==> src/rtl/background_fill_ctrl.sv <==
// background_fill_ctrl: rectangle fill write sequencer for the 320x240
// column-major background frame RAM (addr = y + 240*x). Accepts one command
// at a time, clips it to the screen, and issues one RAM write per clock.
module background_fill_ctrl #(
  parameter int NUMBER_COLORS = 10
) (
  input  logic                             clk,
  input  logic                             rst_n,
  input  logic                             cmd_valid,
  output logic                             cmd_ready,
  input  logic [8:0]                       cmd_x0,
  input  logic [8:0]                       cmd_x1,
  input  logic [7:0]                       cmd_y0,
  input  logic [7:0]                       cmd_y1,
  input  logic [$clog2(NUMBER_COLORS):0]   cmd_color,
  input  logic                             abort,
  output logic [16:0]                      ram_waddr,
  output logic [$clog2(NUMBER_COLORS):0]   ram_din,
  output logic                             ram_we,
  output logic                             busy,
  output logic                             done
);

  localparam int CW = $clog2(NUMBER_COLORS) + 1;

  localparam logic [8:0] X_MAX = 9'd319;
  localparam logic [7:0] Y_MAX = 8'd239;

  typedef enum logic [1:0] {
    S_IDLE,
    S_SETUP,
    S_FILL,
    S_DONE
  } state_t;

  state_t        state_q, state_d;

  // Latched command fields; x1/y1 are overwritten with their clipped values in SETUP.
  logic [8:0]    x0_q, x0_d;
  logic [8:0]    x1_q, x1_d;
  logic [7:0]    y0_q, y0_d;
  logic [7:0]    y1_q, y1_d;
  logic [CW-1:0] color_q, color_d;

  // Fill walk: current pixel, its RAM address, and the column-to-column jump.
  logic [8:0]    x_q, x_d;
  logic [7:0]    y_q, y_d;
  logic [16:0]   addr_q, addr_d;
  logic [7:0]    stride_q, stride_d;

  // Setup-stage combinational helpers.
  logic [8:0]    x1_clip;
  logic [7:0]    y1_clip;
  logic          empty_cmd;
  logic [16:0]   x0_ext;
  logic [16:0]   start_addr;
  logic [7:0]    col_stride;

  // Clip, emptiness test and start address derived from the latched command.
  always_comb begin
    x1_clip    = (x1_q > X_MAX) ? X_MAX : x1_q;
    y1_clip    = (y1_q > Y_MAX) ? Y_MAX : y1_q;
    empty_cmd  = (x0_q > X_MAX) || (y0_q > Y_MAX) ||
                 (x0_q > x1_clip) || (y0_q > y1_clip);
    x0_ext     = {8'd0, x0_q};
    // 240*x0 as (x0<<8)-(x0<<4); with x0 <= 319 the result stays below 76800.
    start_addr = (x0_ext << 8) - (x0_ext << 4) + {9'd0, y0_q};
    // Jump from (x,y1c) to (x+1,y0): 240 - (y1c - y0).
    col_stride = 8'd240 - (y1_clip - y0_q);
  end

  // State and datapath registers.
  always_ff @(posedge clk or negedge rst_n) begin
    if (!rst_n) begin
      state_q  <= S_IDLE;
      x0_q     <= '0;
      x1_q     <= '0;
      y0_q     <= '0;
      y1_q     <= '0;
      color_q  <= '0;
      x_q      <= '0;
      y_q      <= '0;
      addr_q   <= '0;
      stride_q <= '0;
    end else begin
      state_q  <= state_d;
      x0_q     <= x0_d;
      x1_q     <= x1_d;
      y0_q     <= y0_d;
      y1_q     <= y1_d;
      color_q  <= color_d;
      x_q      <= x_d;
      y_q      <= y_d;
      addr_q   <= addr_d;
      stride_q <= stride_d;
    end
  end

  // Next-state and datapath update logic.
  always_comb begin
    state_d  = state_q;
    x0_d     = x0_q;
    x1_d     = x1_q;
    y0_d     = y0_q;
    y1_d     = y1_q;
    color_d  = color_q;
    x_d      = x_q;
    y_d      = y_q;
    addr_d   = addr_q;
    stride_d = stride_q;

    unique case (state_q)
      S_IDLE: begin
        if (cmd_valid) begin
          x0_d    = cmd_x0;
          x1_d    = cmd_x1;
          y0_d    = cmd_y0;
          y1_d    = cmd_y1;
          color_d = cmd_color;
          state_d = S_SETUP;
        end
      end

      S_SETUP: begin
        if (abort || empty_cmd) begin
          state_d = S_DONE;
        end else begin
          x1_d     = x1_clip;
          y1_d     = y1_clip;
          x_d      = x0_q;
          y_d      = y0_q;
          addr_d   = start_addr;
          stride_d = col_stride;
          state_d  = S_FILL;
        end
      end

      S_FILL: begin
        // The write at addr_q is presented this cycle regardless of abort.
        if (abort || ((x_q == x1_q) && (y_q == y1_q))) begin
          state_d = S_DONE;
        end else if (y_q == y1_q) begin
          x_d    = x_q + 9'd1;
          y_d    = y0_q;
          addr_d = addr_q + {9'd0, stride_q};
        end else begin
          y_d    = y_q + 8'd1;
          addr_d = addr_q + 17'd1;
        end
      end

      S_DONE: begin
        state_d = S_IDLE;
      end

      default: begin
        state_d = S_IDLE;
      end
    endcase
  end

  // Outputs decoded from the state register so reset clears ram_we at once.
  always_comb begin
    cmd_ready = (state_q == S_IDLE);
    busy      = (state_q != S_IDLE);
    ram_we    = (state_q == S_FILL);
    done      = (state_q == S_DONE);
    ram_waddr = addr_q;
    ram_din   = color_q;
  end

endmodule
==> config.mk <==
export PLATFORM = asap7
export DESIGN_NAME = background_fill_ctrl
export DESIGN_NICKNAME = d
export VERILOG_FILES = /design/src/rtl/background_fill_ctrl.sv
export SDC_FILE = /design/constraint.sdc
export NUM_CORES = 1
export LEC_CHECK = 0
export BUFFER_PORTS_ARGS = -buffer_cell BUFx2_ASAP7_75t_R
export CORE_MARGIN = 1.2
export CORE_UTILIZATION = 55
export CORNER = BC
export CTS_BUF_LIST = BUFx8_ASAP7_75t_R
export DETAILED_ROUTE_END_ITERATION = 10
export GPL_ROUTABILITY_DRIVEN = 0
export PLACE_DENSITY = 0.76
export SYNTH_ARGS = -nofsm -noshare
export SYNTH_HDL_FRONTEND = slang
export SYNTH_SLANG_ARGS = --single-unit
==> constraint.sdc <==
# times in ps, capacitances in fF
create_clock -name clk -period 526 [get_ports clk]
set_input_delay 52.6 -clock clk [delete_from_list [all_inputs] [get_ports clk]]
set_output_delay 52.6 -clock clk [all_outputs]
set_load 0.5 [all_outputs]
==> results of run 1 <==
-- cell usage in the layout, fill, tap and decap left out, types with 3 or more instances in the layout --
master	count
OR3x1	38
NOR2x1	45
AOI21x1	8
OR2x2	11
XOR2x2	15
OAI22x1	6
FAx1	10
AND5x1	5
AO211x2	4
OA22x2	5
INVx1	93
BUFx8	9
BUFx2	68
AOI211x1	3
OA21x2	38
NAND2x1	26
AO32x1	5
AOI22x1	16
AO221x1	6
OAI21x1	17
XNOR2x2	42
BUFx3	4
MAJx2	12
DFFASRHQNx1	83
AND4x1	9
AND3x1	17
AO22x1	14
AND2x2	19
AO21x1	88
OR4x1	13
OA211x2	12
TIEHIx1	83
-- sequential cells by signal, summed over array words and instances (netlist names) --
name,count
x1_q,9
x_q,9
ram_din,5
x0_q,9
stride_q,8
state_q,2
ram_waddr,17
y0_q,8
y_q,8
y1_q,8
-- per-stage QoR --
stage                     utilization  hold slack, ps  total power [mW]  cells
after floorplan                     -            35.7              1.94    813
after global placement          0.607            44.4              2.04    925
after detailed placement        0.607            45.2              2.07    925
after CTS                       0.619            19.3              2.24    941
after global routing            0.619            17.8              2.33    941
final                           0.619            19.3              2.25    941
-- worst max path at each step --
stage | from | endpoint | slack (ps) | depth (start not counted)
2_1_floorplan | y1_q[2]$_DFFE_PN0P_ | ram_waddr[6]$_DFFE_PN0P_ | 168 | 15
3_3_place_gp | y1_q[6]$_DFFE_PN0P_ | ram_waddr[14]$_DFFE_PN0P_ | 105 | 12
3_5_place_dp | y1_q[6]$_DFFE_PN0P_ | ram_waddr[14]$_DFFE_PN0P_ | 98 | 12
4_1_cts | y1_q[6]$_DFFE_PN0P_ | ram_waddr[14]$_DFFE_PN0P_ | 94 | 12
5_1_grt | y1_q[5]$_DFFE_PN0P_ | ram_waddr[14]$_DFFE_PN0P_ | 81 | 12
6_report | y1_q[6]$_DFFE_PN0P_ | ram_waddr[14]$_DFFE_PN0P_ | 93 | 12
-- logic make-up after synthesis --
logic type                 count (synthesis)  share of synthesized area
AOI/OAI and AO/OA                        228                      0.267
xor gates and xnor gates                  57                     0.0945
adders and majority gates                 22                     0.0374
buffers and inverters                    148                     0.0906
DFF                                       83                      0.325
other                                      1                   0.000452
and+or+nand+nor                          192                      0.185
-- worst max-delay path, cell delays in order, from the launching register on --
cell and delay (ps):
DFFASRHQNx1 67, OR4x1 65, NAND3x2 31, AND3x1 25
FAx1 18, OA21x2 21, OA21x2 16, OA211x2 22
OA21x2 24, AO21x1 55, BUFx3 36, OR2x2 19
OA211x2 25
-- power groups by stage --
| stage | sequential [mW] | clock, mW | combinational, mW |
|---|---|---|---|
| finish | 0.650 | 0.177 | 1.42 |
| global route | 0.663 | 0.185 | 1.48 |
| CTS | 0.648 | 0.178 | 1.42 |
| detailed placement | 0.652 | 0 | 1.41 |
| global placement | 0.648 | 0 | 1.39 |
| floorplan | 0.525 | 0 | 1.41 |
-- layout make-up --
class | instances | area [µm²]
Sequential cell | 83 | 31.5
Multi-Input combinational cell | 499 | 56.5
Tap cell | 96 | 2.80
Inverter | 92 | 4.02
Clock inverter | 7 | 0.525
Fill cell | 906 | 65.0
Clock buffer | 9 | 1.57
Tie cell | 83 | 3.63
Timing Repair Buffer | 72 | 5.31
-- per-layer routing --
layer  global-route usage  part of all wire
M2                  0.253              0.39
M7                      0                 0
M4                 0.0308              0.12
M5                 0.0189             0.015
M6                      0                 0
M3                  0.192              0.48
==> results list, run 1 <==
* Run status: completed
- Across the run, the number of max-cap violations was 0.
- The analysis attributes to net switching a power of between 0.9 and 1 mW.
* CP startpoint kind: flip-flop
* Drt initial violations: around 210
- Fin crit period: 433 ps
- The total count of hold-check failures in the final report was 0.
- Remaining max-slew budget at the tightest pin: 0.298
- Dividing the detail-routed via count by the number of cells gives roughly 7.5.
- Final setup slack of the worst path: just over 90 ps
- In this run the number of H-tree levels came out at 3.
- X dimension of the die: 15.7 µm
- # setup viols final: 0
- After detailed routing, the total wire length is between 2 and 2.5 mm.
- In this run the tool buffered the top-level ports with about 70 buffer cells.
- The clock drives 83 sinks.
* Drt wl/cell: roughly 2.2 µm
* Initial standard-cell utilization of the core: 0.566
- Clock share of power: 0.079
- After clock tree synthesis, the setup repair step added 0 buffers.
- Summed area of non-filler cells in the final layout: around 110 µm²
- Cell count of the worst hold path: 3
* Row cnt: 48
- Of the total power, the share spent switching nets is 0.431.
- By instance count, the leading cell after synthesis is INVx1.
* Combinational share of power: 0.632
* Max Transition Viols Final: 0
* Internal power summed over all cells: approximately 1.3 mW
- For hold timing, the worst endpoint is x1_q[4]$_DFFE_PN0P_.
- The synthesized design contains between 80 and 90 register bits.
- Summing all placed instances gives a cell area of ~100 µm².
- Total die area: around 250 µm²
- Number of buffers inserted for hold repair after clock tree synthesis: 0
- For this run, the post-layout net count is 893.
- Clock tree from TritonCTS: done
- Period utilisation layout: 0.822
- Maximum ir drop on the vdd rail: roughly 4.9 mV
- In this run the critical register-to-register path is captured at ram_waddr[14]$_DFFE_PN0P_.
- For this run, the number of Yosys warnings is 1.
- The min-delay analysis places its worst path in the category input pin to flip-flop.
- Number of DRC violations after detailed routing: 0
- Diode count: 0
- Clock-pin transition on the worst setup and hold timing paths: 16 ps
- Unrepaired setup endpoints after global routing: no
- Largest area contributor in the synthesized netlist: DFFASRHQNx1
* FMAX: roughly 2.3 GHz
- The worst setup path is of the flip-flop to flip-flop kind.
* WP data arrival: about 470 ps
* Total core area: between 150 and 200 µm²
- The number of global-route vias before repair came to 6420.
- Of the post-synthesis cell area, the dominant cell type holds 0.325.
- Antenna viol nets, final: 0
- Gates resized during post-CTS repair numbered 0.
* Post-synthesis instance area: ~97 µm²
* Share of flip-flops with an asynchronous set or reset: 1.00
- The analysis attributes to cell leakage a power of ~56 nW.
- HP Start: cmd_x1[4]
* Wire length on M2: about 790 µm
- Adding up every negative setup slack in the final design gives 0 ps.
* Number of top-level pins: 69
- Before CTS, the worst setup slack after placement is 98.3 ps.
- Part of the total power dissipated in sequential elements: 0.289
- Summed over all nets, the half-perimeter wirelength after detailed placement is about 1.5 mm.
* Setup clock skew after layout: 3.56 ps
- By area the synthesized netlist is led by DFFASRHQNx1 (33%), AO21x1 (8.0%), XNOR2x2 (7.0%).
- The total overflow left after global routing is 0.
* Yosys cell types: between 40 and 50
- Commonest cells in the netlist: INVx1 (92), AO21x1 (88), DFFASRHQNx1 (83)
- Critical path endpoint category: flip-flop
- For this run, the leading register cell type out of synthesis is DFFASRHQNx1.
* Required time of the worst setup path: roughly 560 ps
- Slack of the worst reg-to-reg path: approximately 93 ps
* Worst R2R Path Depth: 12
- Power spread over the standard cell area amounts to approximately 21000 nW/µm².
* Routed via count: around 7000
- Synth-to-Final Area Change: 9.38%
* Share of layout cells above drive strength 1: 0.304
- Mean cell area of the mapped netlist: between 0.1 and 0.15 µm²
- At the later pin of the worst-skew pair, clock insertion delay measures ~44 ps.
- Wire length on M4: roughly 250 µm
* Cells after synthesis: about 730
- The clock passes through at most 2 buffers.
* Largest net degree at the start of global routing: 62
- Worst-margin pin slew: approximately 220 ps
- R2R Path Start: y1_q[6]$_DFFE_PN0P_
- Clock tree synthesis selected as its root buffer the cell BUFx8.
- First-pass GRT wire length: approximately 3.2 mm
* Router iterations before antenna repair: 5
- For this run, the register share of the synthesized area comes to 0.325.
- Largest fanout on the critical path: 19
- CTS Buf Count: 9
- Detailed routing placed a total of 970 µm of wire on M3.
- Die Y-Extent: about 16 µm
* Total global routing track utilization: 0.101
Note: power is estimated with default switching activity, not from simulation.
==> run 2: changes to the inputs <==
- ABC_AREA: unset -> 1
- PLACE_DENSITY: 0.76 -> 0.79
- clock period: 526 -> 370 ps (I/O delays scaled with it)
==> results list, run 2 <==
- Yosys cell types: 39 (-13%)
- The average wire per standard cell came to 1.85 µm (-14%).
- The setup total negative slack is 0 ps (unchanged).
- The final worst-path cycle share came to 0.962 (+0.140).
- Run status: completed
- Mean cell area of the mapped netlist: 0.124 µm² (-6.0%)
- The instance area at placement was 110 µm² (+6.2%).
* Required time of the worst setup path: 398 ps (-167 ps)
- The max-capacitance violation count is 0 (unchanged).
* Critical path endpoint category: flip-flop
- Hold WS: 9.12 ps (-10.2 ps)
- Largest register FFs: 17 (unchanged)
- The critical path is of the flip-flop to flip-flop type.
* Number of buffers inserted for hold repair after clock tree synthesis: 0 (unchanged)
- The summed area of non-filler cells in the final layout was 112 µm² (+6.1%).
- The final worst slack came to 13.9 ps (-79.5 ps).
- The iteration-0 DRC count of the detailed router came to 206 (-3.3%).
* Clock network latency to the later pin of the worst-skew pair: 42 ps (about the same)
- Antenna viol nets, final: 0 (unchanged)
- The half-perimeter wire length of the detailed placement result came to 1.53 mm (-0.57%).
- Leak: 60.8 nW (+9.4%)
* CTS Buf Count: 9 (unchanged)
- Crit-path max cell delay: 43 ps (-24 ps)
* Row cnt: 49 (+2.1%)
* Share of the yosys chip area belonging to registers: 0.313 (-0.0125)
- Classification of the worst-slack hold path: input pin to flip-flop
- The flop and latch count out of synthesis came to 83 (unchanged).
* Largest area contributor in the synthesized netlist: DFFASRHQNx1
* Unrepaired setup endpoints after global routing: no
* # setup viols final: 0 (unchanged)
- Initial standard-cell utilization of the core: 0.565 (-0.00106)
- The critical path goes through OR4x1, AND2x2, XOR2x2, NOR2x1, FAx1, INVx1, FAx1, INVx1, FAx1, INVx1, FAx1, FAx1, XOR2x2, XOR2x2, AO21x1.
- X dimension of the die: 15.9 µm (+1.7%)
- STA classifies the critical path startpoint as a flip-flop.
- Fill cells: 1014 (+12%)
* Post-synthesis instance area: 101 µm² (+4.0%)
- Commonest non-fill, non-tap cells in the layout: NOR2x1 (114), AO21x1 (111), INVx1 (108), DFFASRHQNx1 (83), TIEHIx1 (83)
- Clock-pin transition on the worst setup and hold timing paths: 13 ps (-3 ps)
* Share of layout cells above drive strength 1: 0.250 (-0.0541)
* Worst-margin pin slew: 141 ps (-84.0 ps)
- The count of cells resized by post-cts repair came to 0 (unchanged).
- Number of global-route vias before repair: 6490 (+1.1%)
* Placed cells: 1038 (+12%)
* Synth-to-Final Area Change: 11.6%
* Non-filler instance count after layout: 1054 (+12%)
- The worst-case reg-to-reg path depth came to 15 (+3).
* Final hold violation count: 0 (unchanged)
* Remaining max-slew budget at the tightest pin: 0.560 (+0.263)
- The full die area came to 253 µm² (+3.4%).
- Clock tree from TritonCTS: done
- On the critical path, the stage with the largest delay is an instance of DFFASRHQNx1.
* Portion of synthesized cell area occupied by the leading cell type: 0.313 (-0.0125)
* Diode count: 0 (unchanged)
- Maximum ir drop on the vdd rail: 6.58 mV (+34%)
- CTS HTree Levels: 3 (unchanged)
* Post CTS Setup Buffer Count: 0 (unchanged)
* Number of DRC violations after detailed routing: 0 (unchanged)
- Clock root buffer: BUFx8
- Largest net degree at the start of global routing: 47 (-24%)
- The final count of pins violating max slew came to 0 (unchanged).
* Number of top-level pins: 69 (unchanged)
- The power per cell area came to 28700 nW/µm² (+35%).
- The power consumption was 3.22 mW (+43%).
* Setup clock skew after layout: 3.55 ps (-0.0110 ps)
- Die Y-Extent: 15.9 µm (+1.7%)
- Count leader, synth: NOR2x1
- The total overflow reported by the global router came to 0 (unchanged).
- The share of synthesized flip-flops with an asynchronous set or reset came to 1.00 (unchanged).
- Worst-case setup slack after placement: 17.5 ps (-80.8 ps)
* Most common library cell in the layout ignoring fill and taps: NOR2x1
- Commonest cells in the netlist: NOR2x1 (114), AO21x1 (111), INVx1 (104)
- The wire length of the first global-routing pass came to 3.16 mm (-2.0%).
- Port Buffers: 68 (unchanged)
* FMAX: 2.81 GHz (+21%)
- Cell types occupying the most area after synthesis: DFFASRHQNx1 (31%), NOR2x1 (9.9%), AO21x1 (9.7%)
- Router iterations before antenna repair: 4 (-1)
* Cells after synthesis: 809 (+11%)
* Core utilization of the finished layout: 0.631 (+0.0113)
- Number of sinks on the clock net: 83 (unchanged)
- Area of the multi-input gates: 60.8 µm² (+7.8%)
- Seq. cell area: 31.5 µm² (unchanged)
- The largest fanout on the critical path is 4 (-15).
- The overall routed net length was 1.95 mm (-3.8%).
- Routed via count: 7220 (+1.9%)
- Average vias per placed instance: 6.85 (-9.0%)
- Total global routing track utilization: 0.0973 (-0.00390)
- Total core area: 178 µm² (+4.2%)
* Fin crit period: 356 ps (-76.5 ps)
- The synthesis warning total is 1 (unchanged).
* Post-layout net count: 1004 (+12%)
- The instance count along the most critical hold path came to 2 (-1).
- Critical Path Most Common Cell: FAx1
- Clk buf depth: 2 (unchanged)
* Most instantiated flip-flop cell in the synthesis netlist: DFFASRHQNx1
- WP data arrival: 384 ps (-88 ps)
run 2: cell types whose count changed after synthesis, moves of 21 or more:
cell / previous run / this run
NOR2x1: 45 / 114
NAND2x1: 26 / 66
OR3x1: 38 / 1
XOR2x2: 15 / 46
XNOR2x2: 42 / 13
AND3x1: 18 / 43
AO21x1: 88 / 111
AOI21x1: 8 / 29
run 2: area by class of cell:
| type | count | area share |
|---|---|---|
| Timing Repair Buffer | 85 | 0.0580 |
| Tap cell | 98 | 0.0255 |
| Sequential cell | 83 | 0.280 |
| Multi-Input combinational cell | 581 | 0.542 |
| Clock buffer | 10 | 0.0156 |
| Clock inverter | 6 | 0.00273 |
| Inverter | 108 | 0.0433 |
| Tie cell | 83 | 0.0324 |
run 2: final timing paths:
path | start | to | slack (ps)
worst max-delay path | y1_q[7]$_DFFE_PN0P_ | stride_q[7]$_DFFE_PN0P_ | 14
worst min-delay path | cmd_y1[6] | y1_q[6]$_DFFE_PN0P_ | 9
worst max register to register | y1_q[7]$_DFFE_PN0P_ | stride_q[7]$_DFFE_PN0P_ | 14
worst min register to register | x_q[2]$_DFFE_PN0P_ | x_q[2]$_DFFE_PN0P_ | 41
max in group asynchronous | rst_n | y1_q[5]$_DFFE_PN0P_ | 277
min in group asynchronous | rst_n | ram_waddr[16]$_DFFE_PN0P_ | 17
run 2: where the power goes:
part           internal [mW]  switching [mW]
Sequential             0.566           0.211
Clock                  0.127           0.120
Combinational           1.05            1.15
Total                   1.75            1.48
run 2: cells by family after synthesis:
logic type | share of synthesized area
adder cells (fa/ha/maj) | 0.0242
XOR/XNOR | 0.0941
AO/OA/AOI/OAI | 0.212
other | 0.000435
AND/OR/NAND/NOR | 0.275
flip-flops | 0.313
buffers and inverters | 0.0816
run 2: layer usage:
metal,vias up,GRT usage,routed length (µm)
M7,-,0,0
M6,0,0,0
M5,0,0.0155,32
M4,35,0.0277,246
M3,429,0.184,894
M2,3979,0.249,779
M1,2777,-,-
run 2: worst max-delay path: cells and delay by family, from the launching register on:
kind | cells | cell delay (ps)
buf+inv | 3 | 37
compound gates | 1 | 13
flops | 1 | 43
xor+xnor | 3 | 80
simple gates | 3 | 68
fa+ha+maj | 5 | 99
==> run 3: changes to the inputs <==
- CTS_BUF_LIST: BUFx8_ASAP7_75t_R -> BUFx2_ASAP7_75t_R
==> results list, run 3 (synthesis results as in run 2) <==
- Post-layout net count: 1006 (+0.20%)
- The final worst-path cycle share came to 0.966 (+0.00394).
- Drt wl/cell: 1.86 µm (+0.32%)
* CP startpoint kind: flip-flop
- The final period demand of the worst path came to 358 ps (+1.46 ps).
- Share of layout cells above drive strength 1: 0.256 (+0.00574)
- Switching power summed over all nets: 1.47 mW (-0.24%)
* Drt initial violations: 206 (unchanged)
- The minimum hold slack came to 4.96 ps (-4.15 ps).
- Internal power summed over all cells: 1.67 mW (-4.6%)
- Die Y-Extent: 15.9 µm (unchanged)
- Number of DRC violations after detailed routing: 0 (unchanged)
* Clk buf depth: 2 (unchanged)
* Initial standard-cell utilization of the core: 0.565 (unchanged)
- The number of placement rows is 49 (unchanged).
* Clock-pin transition on the worst setup and hold timing paths: 32 ps (+19 ps)
- CTS Buf Count: 9 (unchanged)
- Leak: 59.9 nW (-1.5%)
- The via-per-instance ratio came to 6.90 (+0.72%).
* Combinational share of power: 0.701 (+0.019)
* Routed via count: 7286 (+0.91%)
- The H-tree depth was 3 (unchanged).
* PostCTS Resize Cnt: 0 (unchanged)
- Max Cap Viol: 0 (unchanged)
- First-pass GRT wire length: 3.17 mm (+0.22%)
* CP bufs+invs: 3 (unchanged)
- Setup clock skew after layout: 5.80 ps (+2.25 ps)
- Total core area: 178 µm² (unchanged)
- The startpoint identified for the worst hold timing path is cmd_y0[1].
- Clock network latency to the later pin of the worst-skew pair: 51 ps (+8 ps)
* Areal power density over the cells: 28200 nW/µm² (-1.9%)
- Ordered cell list for the critical path: OR4x1, AND2x2, XOR2x2, NOR2x1, FAx1, INVx1, FAx1, INVx1, FAx1, INVx1, FAx1, FAx1, XOR2x2, XOR2x2, AO21x1
- Total die area: 253 µm² (unchanged)
* Grt total ovfl: 0 (unchanged)
* Remaining max-slew budget at the tightest pin: 0.571 (+0.0104)
* Number of sinks on the clock net: 83 (unchanged)
- The sequential group share of total power came to 0.246 (+0.005).
- Number of global-route vias before repair: 6495 (+0.077%)
* Port Buffers: 68 (unchanged)
- The critical path starts at y1_q[7]$_DFFE_PN0P_.
- The fraction of power consumed by the clock network is 0.053 (-0.024).
- Unrepaired setup endpoints after global routing: no
- Largest register FFs: 17 (unchanged)
- Total global routing track utilization: 0.0978 (+0.000530)
- The length of the first detailed-routing pass in iterations came to 4 (unchanged).
- Largest net degree at the start of global routing: 47 (unchanged)
- The highest achievable clock rate came to 2.80 GHz (-0.41%).
- Final hold violation count: 0 (unchanged)
* Max stage delay cell, worst path: DFFASRHQNx1
- The slew at the pin closest to its max-slew limit came to 137 ps (-3.33 ps).
- Run status: completed
- Largest fanout on the critical path: 4 (unchanged)
- The required time of the critical path was 407 ps (+9 ps).
* Total Neg Setup Slack: 0 ps (unchanged)
* Diode count: 0 (unchanged)
* Antenna viol nets, final: 0 (unchanged)
- Clock root buffer: BUFx2
- STA classifies the critical path endpoint as a flip-flop.
- Hpwl dp: 1.53 mm (unchanged)
- Max Transition Viols Final: 0 (unchanged)
* X dimension of the die: 15.9 µm (unchanged)
- # setup viols final: 0 (unchanged)
* Maximum ir drop on the vdd rail: 6.09 mV (-7.5%)
- Leaving out fill and tap cells, the most frequent cell in the layout is NOR2x1.
* Commonest non-fill, non-tap cells in the layout: NOR2x1 (114), AO21x1 (111), INVx1 (104)
* Critical Path Most Common Cell: FAx1
- In this run the worst hold path is classified as input pin to flip-flop.
- The critical path in this run is classified as flip-flop to flip-flop.
- Clock tree from TritonCTS: done
* Synth-to-Final Area Change: 10.8%
* Crit-path max cell delay: 46 ps (+4 ps)
- Crit-path leading delay family: adder cells
- The top-level port count came to 69 (unchanged).
- The overall routed net length is 1.96 mm (+0.51%).
- WP data arrival: 394 ps (+11 ps)
- In this run the critical register-to-register path is launched from y1_q[7]$_DFFE_PN0P_.
- Net switching share of the total power: 0.469 (+0.0111)
[run 3: stage by stage]
stage / worst slack, ps / power [mW] / util / cells / area [µm²]
2_1_floorplan: 1.64 / 2.75 / - / 891 / 104
3_3_place_gp: 20.0 / 2.96 / 0.619 / 1038 / 110
3_5_place_dp: 17.5 / 2.98 / 0.619 / 1038 / 110
4_1_cts: 12.6 / 3.14 / 0.626 / 1056 / 111
5_1_grt: 1.22 / 3.27 / 0.626 / 1056 / 111
6_report: 12.4 / 3.14 / 0.626 / 1056 / 111
[run 3: repair_timing]
action / 4_1_cts / 5_1_grt
hold buffers: 2 / 0
endpoints found under the hold margin: 2 / 0
setup buffers: 0 / 0
[run 3: worst paths after layout]
kind | endpoint | slack (ps) | depth (start not counted)
max in group asynchronous | y1_q[6]$_DFFE_PN0P_ | 279 | 2
worst min register to register | x_q[2]$_DFFE_PN0P_ | 42 | 1
worst max register to register | stride_q[7]$_DFFE_PN0P_ | 12 | 15
worst min-delay path | y0_q[1]$_DFFE_PN0P_ | 5 | 3
min in group asynchronous | ram_waddr[16]$_DFFE_PN0P_ | 8 | 1
worst max-delay path | stride_q[7]$_DFFE_PN0P_ | 12 | 15
[run 3: final cells by class]
cell class | count | area, µm²
Inverter | 108 | 4.86
Clock inverter | 3 | 0.190
Timing Repair Buffer | 87 | 6.65
Clock buffer | 13 | 0.948
Tap cell | 98 | 2.86
Sequential cell | 83 | 31.5
Fill cell | 1023 | 66.5
Multi-Input combinational cell | 581 | 60.8
Tie cell | 83 | 3.63
[run 3: power by group through the flow]
stage	registers [mW]	logic, mW	clock network, mW
floorplan	0.738	2.01	0
global placement	0.780	2.18	0
detailed placement	0.781	2.20	0
CTS	0.771	2.20	0.167
global route	0.787	2.31	0.177
finish	0.774	2.20	0.165
[run 3: metal layers]
metal  share of wire  GRT usage  wire length, µm  vias up
M4              0.12     0.0240              237       34
M7                 0          0                0        -
M2              0.41      0.252              798     4001
M3              0.45      0.182              892      470
M6                 0          0                0        0
M1                 -          -                -     2781
M5             0.017     0.0205               33        0
[run 3: tightest hold or removal path, stage by stage]
cell	delay [ps]
BUFx2	11
AND3x1	11
AO21x1	12
